[src/rtl/music_ctrl_n.sv]
// Playback controller: song selection, play/pause, player reset pulse,
// NewFrame synchronisation and a pausable beat divider.
module music_ctrl_n #(
  parameter int SONGS     = 4,
  parameter int SONG_BITS = 2,
  parameter int BEAT_DIV  = 1000,
  parameter int DIV_BITS  = 10
) (
  input  logic                 clk,
  input  logic                 reset,
  input  logic                 play_pause,
  input  logic                 next,
  input  logic                 prev,
  input  logic [1:0]           mode,
  input  logic                 song_done,
  input  logic                 NewFrame,
  output logic [SONG_BITS-1:0] song,
  output logic                 play,
  output logic                 reset_play,
  output logic                 sample_tick,
  output logic                 beat
);

  typedef enum logic [1:0] {
    ST_INIT    = 2'd0,
    ST_PAUSED  = 2'd1,
    ST_PLAYING = 2'd2,
    ST_LOAD    = 2'd3
  } state_t;

  localparam logic [SONG_BITS-1:0] LAST_SONG = SONG_BITS'(SONGS - 1);
  localparam logic [DIV_BITS-1:0]  LAST_CNT  = DIV_BITS'(BEAT_DIV - 1);
  localparam logic [1:0] MODE_SEQ      = 2'b00;
  localparam logic [1:0] MODE_REPEAT   = 2'b01;
  localparam logic [1:0] MODE_ALL_ONCE = 2'b10;
  localparam logic [1:0] MODE_SINGLE   = 2'b11;

  state_t               state_r;
  state_t               resume_r;
  logic [SONG_BITS-1:0] song_r;
  logic [DIV_BITS-1:0]  cnt_r;
  logic                 f1_r, f2_r, f3_r;
  logic                 next_only_s, prev_only_s;

  function automatic logic [SONG_BITS-1:0] song_inc(input logic [SONG_BITS-1:0] cur);
    return (cur == LAST_SONG) ? {SONG_BITS{1'b0}} : cur + SONG_BITS'(1);
  endfunction

  function automatic logic [SONG_BITS-1:0] song_dec(input logic [SONG_BITS-1:0] cur);
    return (cur == {SONG_BITS{1'b0}}) ? LAST_SONG : cur - SONG_BITS'(1);
  endfunction

  // next and prev together cancel each other
  assign next_only_s = next & ~prev;
  assign prev_only_s = prev & ~next;

  assign song        = song_r;
  assign play        = (state_r == ST_PLAYING);
  assign reset_play  = (state_r == ST_INIT) || (state_r == ST_LOAD);
  assign sample_tick = f2_r & ~f3_r;
  assign beat        = sample_tick & play & (cnt_r == LAST_CNT);

  // Control FSM: state, resume target and song index
  always_ff @(posedge clk or negedge reset) begin
    if (!reset) begin
      state_r  <= ST_INIT;
      resume_r <= ST_PAUSED;
      song_r   <= {SONG_BITS{1'b0}};
    end else begin
      case (state_r)
        ST_INIT: state_r <= ST_PAUSED;
        ST_PAUSED: begin
          if (next_only_s || prev_only_s) begin
            song_r   <= next_only_s ? song_inc(song_r) : song_dec(song_r);
            resume_r <= ST_PAUSED;
            state_r  <= ST_LOAD;
          end else if (play_pause) begin
            state_r <= ST_PLAYING;
          end else begin
            state_r <= ST_PAUSED;
          end
        end
        ST_PLAYING: begin
          if (next_only_s || prev_only_s) begin
            song_r   <= next_only_s ? song_inc(song_r) : song_dec(song_r);
            resume_r <= ST_PLAYING;
            state_r  <= ST_LOAD;
          end else if (song_done) begin
            state_r <= ST_LOAD;
            case (mode)
              MODE_SEQ: begin
                song_r   <= song_inc(song_r);
                resume_r <= ST_PLAYING;
              end
              MODE_REPEAT: resume_r <= ST_PLAYING;
              MODE_ALL_ONCE: begin
                song_r   <= song_inc(song_r);
                resume_r <= (song_r == LAST_SONG) ? ST_PAUSED : ST_PLAYING;
              end
              MODE_SINGLE: resume_r <= ST_PAUSED;
              default:     resume_r <= ST_PAUSED;
            endcase
          end else if (play_pause) begin
            state_r <= ST_PAUSED;
          end else begin
            state_r <= ST_PLAYING;
          end
        end
        ST_LOAD: state_r <= resume_r;
        default: state_r <= ST_INIT;
      endcase
    end
  end

  // NewFrame three-flop synchroniser and edge detect
  always_ff @(posedge clk or negedge reset) begin
    if (!reset) begin
      f1_r <= 1'b0;
      f2_r <= 1'b0;
      f3_r <= 1'b0;
    end else begin
      f1_r <= NewFrame;
      f2_r <= f1_r;
      f3_r <= f2_r;
    end
  end

  // Beat divider: holds phase while paused, restarts on every player reset
  always_ff @(posedge clk or negedge reset) begin
    if (!reset) begin
      cnt_r <= {DIV_BITS{1'b0}};
    end else if (reset_play) begin
      cnt_r <= {DIV_BITS{1'b0}};
    end else if (sample_tick && play) begin
      cnt_r <= (cnt_r == LAST_CNT) ? {DIV_BITS{1'b0}} : cnt_r + DIV_BITS'(1);
    end else begin
      cnt_r <= cnt_r;
    end
  end

endmodule

[config.mk]
export PLATFORM = asap7
export DESIGN_NAME = music_ctrl_n
export DESIGN_NICKNAME = d
export VERILOG_FILES = /design/src/rtl/music_ctrl_n.sv
export SDC_FILE = /design/constraint.sdc
export NUM_CORES = 1
export LEC_CHECK = 0
export ABC_CLOCK_PERIOD_IN_PS = 630
export BUFFER_PORTS_ARGS = -buffer_cell BUFx2_ASAP7_75t_R
export CORE_MARGIN = 0.5
export CORE_UTILIZATION = 30
export CORNER = TC
export CTS_BUF_LIST = BUFx16f_ASAP7_75t_R
export DETAILED_ROUTE_END_ITERATION = 8
export GPL_ROUTABILITY_DRIVEN = 0
export GPL_TIMING_DRIVEN = 0
export PLACE_DENSITY = 0.55
export SETUP_SLACK_MARGIN = 2.0
export SLEW_MARGIN = 10
export SYNTH_ARGS = -nofsm -noshare
export SYNTH_HDL_FRONTEND = slang
export SYNTH_SLANG_ARGS = --single-unit
[constraint.sdc]
# times in ps, capacitances in fF
create_clock -name clk -period 630 [get_ports clk]
set_input_delay 63 -clock clk [delete_from_list [all_inputs] [get_ports clk]]
set_output_delay 63 -clock clk [all_outputs]
set_load 1 [all_outputs]
==> impl_results.md, run 1 <==
- Syn avg cell area: 0.144 um2
- VDD IR max: 0.00150 V
- Compound-Gate Fraction of Synth Area: 21.5%
- Reg-to-reg setup timing slack: 337 ps
- Crit-path max cell delay: 73 ps
- Share of layout cells above drive strength 1: 30.8%
- Leakage power: 0.0139 uW
- YS warnings: 1
- Clock sinks: 19
- RSZ-0062 raised after global routing: no
- Clock Skew: 1.41 ps
- Switch share: 34.1%
- DIE HEIGHT: 8.28 um
- Largest family of logic cells by synthesized area: simple AND/OR/NAND/NOR gates
- Largest net degree at the start of global routing: 20
- Simple-Gate Fraction of Synth Area: 22.5%
- CTS resizes: 0
- Post-Synthesis Cells: 110
- Clock transition at the registers of the reported paths: 10 ps
- Post-layout min period: 347 ps
- Longest Clk Path Bufs: 2
- Drt first pass iters: 4
- Clk Latency, worst-skew pair: 36 ps
- Post-CTS Hold Buffers: 0
- M3 WL: 132 um
- Adder-cell area share of the yosys netlist: 0%
- Max frequency: 2880 MHz
- Number of global-route vias before repair: 1,052
- IO buf count: 14
- Seq/Total Area, Yosys: 45.3%
- Initial core utilization: 31.3%
- FF-to-FF path depth: 5
- Rows: 26
- Die Width: 8.28 um
- GRT Util Overall: 5.18%
- P_int: 96.3 uW
- Synth area leader: DFFASRHQNx1
- DRC Markers: 0
- CP Max Fanout: 8
- Final count of hold timing violations: 0
- Family with the most delay on the worst path: simple AND/OR/NAND/NOR gates
- Wire per inst: 1.35 um
- PD cells: 7230 mW/mm2
- Worst-path cell chain: INVx1, OR4x1, OR2x4, NOR2x1, BUFx2
- Setup TNS: 0 ps
- Die area: 68.5 um2
- DRT M2 WL: 112 um
- Status: completed
- Synth top area share: 45.3%
- Worst path arrival time: 284 ps
- M4 WL: 14 um
- Critical Path Start Type: flop
- Final setup fails: 0
- Crit path capture: beat
- Via/cell ratio: 5.70
- CP endpoint kind: primary output
- Combinational group share of total power: 38.2%
- Clock Tree Root: BUFx16f
- Cell count along the critical path: 5
- Critical Path RT: 567 ps
- Core Region: 50.8 um2
- WP buf/inv: 2
- Synthesized area: 15.9 um2
- Slew Viols, Final: 0
- Psw: 49.8 uW
- Reg power frac: 29.4%
- Final #Nets: 156
- Hold_ws: 29.3 ps
- Worst Setup SP: state_r[0]
- Postcts setup bufs: 0
- Tightest Hold Check Type: in2reg
- Total grt overflow: 0
- Initial DRC count: 10
- Clock share of power: 32.4%
- Layout area overhead: 27.2%
- CP max-delay cell: DFFASRHQNx1
- Final period util: 55.1%
- #FFs+latches synth: 19
- Crit Reg-Reg Startpoint: cnt_r[0]
- Critical path type: reg2out
- XOR/XNOR share of the synthesized area: 6.06%
- Routed WL: 267 um
- Maxcap violations: 0
- Critical R2R Capture: cnt_r[8]
- Max-slew headroom: 73.1%
- First-pass GRT wire length: 444 um
- Yosys cell types: 28
- Post-DP HPWL: 207 um
- H-Tree Depth: 1
- CTS tree: built
- Routed vias: 1,128
- Worst-margin pin slew: 86.2 ps
- I/O pin total: 15
- Synth area leaders: DFFASRHQNx1, OAI21x1, INVx1
- Hold Crit Start: NewFrame
- Cts bufs inserted: 3
- Number of diodes: 0
- Fin util: 39.8%
- Post-route ant nets: 0
-- power groups by stage --
stage	sequential (uW)	clock [uW]	combinational, uW
2_1_floorplan	42.3	0	44.7
3_3_place_gp	43.3	0	55.7
3_5_place_dp	43.3	0	55.8
4_1_cts	43.0	48.0	56.2
5_1_grt	43.6	49.0	58.7
6_report	42.9	47.4	55.8
-- area by class of cell --
| type | instances | area (um2) |
|---|---|---|
| Sequential cell | 19 | 7.20 |
| Clock buffer | 3 | 0.962 |
| Clock inverter | 1 | 0.0437 |
| Tap cell | 52 | 1.52 |
| Tie cell | 19 | 0.831 |
| Multi-Input combinational cell | 74 | 7.95 |
| Fill cell | 263 | 30.6 |
| Timing Repair Buffer | 14 | 1.02 |
| Inverter | 16 | 0.700 |
-- how the worst min path moves through the flow --
stage | to | slack, ps | depth (start not counted)
after floorplan | resume_r[0] | 36 | 0
after global placement | f2_r | 47 | 1
after detailed placement | f2_r | 47 | 1
after CTS | f1_r | 29 | 1
after global routing | f1_r | 28 | 1
final | f1_r | 29 | 1
-- synth_stat cells (all sizes together) --
master and n:
AND2 7, AND3 5, AND5 1, AO21 7, AO22 2, AO221 1
AO32 3, AOI21 1, AOI221 1, DFFASRHQN 19, INV 16, NAND2 2
NOR2 5, OA21 4, OA211 3, OAI21 7, OAI22 1, OR2 6
OR3 6, OR4 5, OR5 1, TIEHI 1, XNOR2 3, XOR2 3
-- per-stage QoR --
step / cell area [um2] / power [uW] / cells / setup slack, ps
after CTS: 20.2 / 147 / 198 / 283
final: 20.2 / 146 / 198 / 283
after global routing: 20.2 / 151 / 198 / 273
after global placement: 19.2 / 99.0 / 194 / 326
after floorplan: 16.7 / 87.0 / 128 / 349
after detailed placement: 19.2 / 99.2 / 194 / 324
-- cells in the final DEF (no fill, tap or decap), types with 3 or more instances in the layout --
cell and count:
OR2x2 5, BUFx16f 3, NOR2x1 5, OA21x2 4
TIEHIx1 19, OAI21x1 7, XOR2x2 3, AND2x2 6
OA211x2 3, BUFx2 14, AO21x1 7, DFFASRHQNx1 19
INVx1 17, AND3x1 4, OR4x1 5, OR3x1 5
AO32x1 3, XNOR2x2 3
-- worst reg2reg max path: stages (launching register included) --
cell and delay (ps):
DFFASRHQNx1 74, OR3x2 54, OR3x1 44, OR4x1 47
XOR2x2 38, AND2x4 18
-- state kept, by name (all words and copies together) (netlist names) --
| signal | count |
|---|---|
| f3_r | 1 |
| cnt_r | 10 |
| state_r | 2 |
| resume_r | 2 |
| f1_r | 1 |
| f2_r | 1 |
| song | 2 |
-- cell families after synthesis --
family                 after synthesis
AND/OR/NAND/NOR                     38
AO/OA/AOI/OAI                       30
flip-flops                          19
buffers and inverters               16
XOR/XNOR                             6
other                                1
-- metal layers --
metal,vias to the layer above,share of wire [%],GRT usage (%)
M6,0,0,0
M5,0,3.0,2.13
M2,630,42,11.6
M3,50,49,10.1
M7,-,0,0
M4,10,5.2,1.35
M1,438,-,-
Note: power is estimated with default switching activity, not from simulation.
==> run 2: changes to the inputs <==
Settings changed: ABC_CLOCK_PERIOD_IN_PS 630 to 340.
Clock period 630 ps to 340 ps, I/O delays scaled along.
==> run 2 against run 1 <==
  * Worst hold slack worse by 20 ps
  * Via count is 0.62% higher
  * Setup slack worse by 260 ps
  * Sequential cell count did not move
  * Routed wire length stayed put
  * Clock power increased by 85%
  * Critical path type unchanged
  * Largest power group unchanged
==> impl_results.md, run 2 (synthesis gave the netlist of run 1 again) <==
- IO buf count: 14
- Worst-margin pin slew: 86.2 ps
- Most frequent cells in the layout: DFFASRHQNx1, TIEHIx1, INVx1
- VDD IR max: 0.00279 V
- Layout area overhead: 27.7%
- Final period util: 93.5%
- Drt first pass iters: 4
- Clock sinks: 19
- Pre-CTS WS: 50.3 ps
- Max FFs per register: 10
- CP max-delay cell: DFFASRHQNx1
- Post-CTS Hold Buffers: 1
- Worst-path cell chain: INVx1, OR4x1, OR2x4, NOR2x1, BUFx2
- Critical Path RT: 306 ps
- Initial DRC count: 10
- Die Width: 8.28 um
- Final #Nets: 157
- CP endpoint kind: primary output
- Cts bufs inserted: 3
- Final count of hold timing violations: 0
- Reg power frac: 29.3%
- First-pass GRT wire length: 446 um
- Fill count: 263
- Wire per inst: 1.34 um
- PD cells: 13,400 mW/mm2
- Most flop-heavy register: cnt_r
- Postcts setup bufs: 0
- Rows: 26
- Crit-path max cell delay: 73 ps
- Combinational group share of total power: 38.2%
- Post-DP HPWL: 207 um
- RSZ-0062 raised after global routing: no
- P_int: 179 uW
- Tightest Hold Check Type: in2async
- Switch share: 34.1%
- DIE HEIGHT: 8.28 um
- Die area: 68.5 um2
- Largest net degree at the start of global routing: 20
- Clk Latency, worst-skew pair: 36 ps
- Clock share of power: 32.4%
- Critical Path Start Type: flop
- Total grt overflow: 0
- Via/cell ratio: 5.70
- Clock transition at the registers of the reported paths: 10 ps
- Critical path type: reg2out
- I/O pin total: 15
- Initial core utilization: 31.3%
- Max-slew headroom: 73.1%
- Routed WL: 267 um
- CTS resizes: 0
- Slew Viols, Final: 0
- Routed vias: 1,135
- Core Region: 50.8 um2
- Maxcap violations: 0
- Placed cell area: 19.2 um2
- CTS tree: built
- CP Max Fanout: 8
- Post-route ant nets: 0
- Max frequency: 3140 MHz
- Leakage power: 0.0139 uW
- Post-layout min period: 318 ps
- Number of diodes: 0
- Post-route worst setup slack: 22.0 ps
- Clock Tree Root: BUFx16f
- WP buf/inv: 2
- Worst path arrival time: 284 ps
- Psw: 92.4 uW
- Number of global-route vias before repair: 1,056
- Family with the most delay on the worst path: simple AND/OR/NAND/NOR gates
- Status: completed
- Clock Skew: 1.42 ps
- Setup TNS: 0 ps
- Longest Clk Path Bufs: 2
- Design area: 20.3 um2
- Share of layout cells above drive strength 1: 31.3%
- GRT Util Overall: 5.20%
- Final setup fails: 0
- DRC Markers: 0
- H-Tree Depth: 1
## run 2: power by group through the flow
stage	Clock (uW)	Combinational [uW]	Sequential [uW]
floorplan	0	82.8	78.4
global placement	0	103	80.2
detailed placement	0	103	80.3
CTS	89.0	104	79.6
global route	90.8	109	80.7
finish	87.9	104	79.5
## run 2: stage by stage
| step | power (uW) | hold WS [ps] | utilization, % | instances |
|---|---|---|---|---|
| 6_report | 271 | 9.01 | 40.0 | 199 |
| 5_1_grt | 281 | 11.0 | 40.0 | 199 |
| 4_1_cts | 273 | 10.2 | 40.0 | 199 |
| 3_5_place_dp | 184 | 39.5 | 37.8 | 194 |
| 3_3_place_gp | 183 | 39.4 | 37.8 | 194 |
| 2_1_floorplan | 161 | 7.33 | - | 128 |
## run 2: final cells by class
| class | count | area (um2) | area share, % |
|---|---|---|---|
| well taps | 52 | 1.52 | 7.47 |
| inverters | 16 | 0.700 | 3.45 |
| tie cells | 19 | 0.831 | 4.09 |
| clock buffers | 3 | 0.962 | 4.74 |
| repair buffers | 15 | 1.09 | 5.39 |
| clock inverters | 1 | 0.0437 | 0.216 |
| multi-input cells | 74 | 7.95 | 39.2 |
| flip-flops and latches | 19 | 7.20 | 35.5 |
## run 2: path summary, 6_finish.rpt
kind	start	depth (start not counted)	to	slack, ps
worst max-delay path	state_r[0]	5	beat	22
worst min-delay path	reset	1	cnt_r[4]	9
worst max register to register	cnt_r[0]	5	cnt_r[8]	47
worst min register to register	f1_r	1	f2_r	47
max in group asynchronous	reset	1	resume_r[0]	287
min in group clk	NewFrame	2	f1_r	17
## run 2: layer usage
metal	GRT usage, %	vias up	routed length, um
M7	0	-	0
M6	0	0	0
M5	2.13	0	8
M4	1.35	10	14
M3	10.2	50	132
M2	11.6	635	112
M1	-	440	-
==> run 3: changes to the inputs <==
Settings changed: CORE_UTILIZATION 30 to 25, PLACE_DENSITY 0.55 to 0.49.
==> run 3 against run 2 <==
  * Design area is 0.93% higher
  * Critical endpoint unchanged
  * Global-route usage is 0.59 points lower
  * Setup slack better by 0.25 ps
  * Die area rose by 17%
  * Critical path depth unchanged
  * Register-to-register slack about the same
  * Combinational power about the same
  * Fmax about the same
  * Clock power is essentially flat
  * Clock-buffer cell count did not move
==> impl_results.md, run 3 (synthesis gave the netlist of run 1 again) <==
- Share of layout cells above drive strength 1: 32.0%
- Worst path arrival time: 284 ps
- Critical path type: reg2out
- Tightest Hold Check Type: in2async
- Maxcap violations: 0
- Clk Latency, worst-skew pair: 36 ps
- Largest net degree at the start of global routing: 20
- Most flop-heavy register: cnt_r
- Setup TNS: 0 ps
- Critical Path RT: 306 ps
- Routed vias: 1,098
- P_int: 179 uW
- Worst-margin pin slew: 86.3 ps
- Wire per inst: 1.32 um
- H-Tree Depth: 1
- Core Region: 61.7 um2
- Drt first pass iters: 2
- Initial DRC count: 12
- Most frequent cells in the layout: DFFASRHQNx1, TIEHIx1, INVx1
- Clock sinks: 19
- Critical Path Start Type: flop
- Cts bufs inserted: 3
- Final count of hold timing violations: 0
- Rows: 29
- Combinational group share of total power: 37.9%
- Reg power frac: 29.5%
- CP Max Fanout: 8
- Via/cell ratio: 5.36
- Routed WL: 270 um
- DIE HEIGHT: 8.97 um
- Status: completed
- First-pass GRT wire length: 463 um
- VDD IR max: 0.00257 V
- Clock Skew: 1.71 ps
- CTS tree: built
- Placed insts: 200
- Max-slew headroom: 73.0%
- Max frequency: 3150 MHz
- CTS resizes: 0
- Slew Viols, Final: 0
- Fin util: 33.2%
- Clock Tree Root: BUFx16f
- RSZ-0062 raised after global routing: no
- Number of global-route vias before repair: 1,050
- Die Width: 8.97 um
- Initial core utilization: 25.7%
- CP endpoint kind: primary output
- Layout area overhead: 28.9%
- DRC Markers: 0
- Finished Layout Cells: 205
- PD cells: 13,200 mW/mm2
- Post-route ant nets: 0
- Final #Nets: 157
- Fill count: 312
- Max FFs per register: 10
- Post-layout min period: 318 ps
- Number of diodes: 0
- Switch share: 33.9%
- Total grt overflow: 0
- IO buf count: 14
- Post-DP HPWL: 212 um
- Final period util: 93.5%
- Leakage power: 0.0140 uW
- Longest Clk Path Bufs: 2
- Final setup fails: 0
- Die area: 80.5 um2
- Clock share of power: 32.6%
- GRT Util Overall: 4.61%
- Psw: 91.6 uW
- Clock transition at the registers of the reported paths: 10 ps
- I/O pin total: 15
-- run 3: changes by cell type in the layout (fill, tap and decap cells not counted) --
cell   change
INVx1      -1
INVx2      +1
-- run 3: routing by layer --
layer | share of wire, % | GRT usage, % | vias to the layer above | wire length [um]
M5 | 1.1 | 1.04 | 0 | 3
M2 | 43 | 10.3 | 612 | 116
M3 | 50 | 9.35 | 40 | 134
M4 | 5.9 | 1.68 | 6 | 16
M7 | 0 | 0 | - | 0
M6 | 0 | 0 | 0 | 0
M1 | - | - | 440 | -
-- run 3: critical path: stages (launching register included) --
cell and delay [ps]:
DFFASRHQNx1 73, INVx1 39, OR4x1 58, OR2x4 45, NOR2x1 11, BUFx2 20
-- run 3: repair_timing --
action,CTS,global route
hold endpoints to repair,1,0
setup endpoints to repair,0,0
hold buffers,1,0
setup buffers,0,0
-- run 3: final cells by class --
type | instances | area, um2 | area share (%)
Tap cell | 58 | 1.69 | 8.26
Clock inverter | 1 | 0.0583 | 0.285
Multi-Input combinational cell | 74 | 7.95 | 38.8
Clock buffer | 3 | 0.962 | 4.70
Timing Repair Buffer | 15 | 1.09 | 5.34
Inverter | 16 | 0.700 | 3.42
Tie cell | 19 | 0.831 | 4.06
Sequential cell | 19 | 7.20 | 35.2
-- run 3: per-stage QoR --
stage	area, um2	hold WS (ps)	setup WS [ps]	power [uW]
after global routing	20.5	12.7	12.8	281
after CTS	20.5	10.9	21.2	273
after detailed placement	19.4	39.5	49.6	184
after global placement	19.4	39.6	51.4	184
after floorplan	16.7	7.33	59.5	161
final	20.5	9.10	22.3	270
-- run 3: worst paths after layout --
check	from	to	slack (ps)	cells after the start
worst min-delay path	reset	cnt_r[4]	9	1
worst max-delay path	state_r[0]	beat	22	5
min in group clk	NewFrame	f1_r	17	2
max in group asynchronous	reset	resume_r[0]	286	1
worst min register to register	f1_r	f2_r	47	1
worst max register to register	cnt_r[0]	cnt_r[8]	48	5
-- run 3: power groups by stage --
stage | Sequential (uW) | Clock [uW] | Combinational, uW
floorplan | 78.4 | 0 | 82.8
global placement | 80.4 | 0 | 103
detailed placement | 80.6 | 0 | 103
CTS | 79.9 | 89.9 | 103
global route | 80.9 | 91.5 | 108
finish | 79.8 | 88.2 | 102
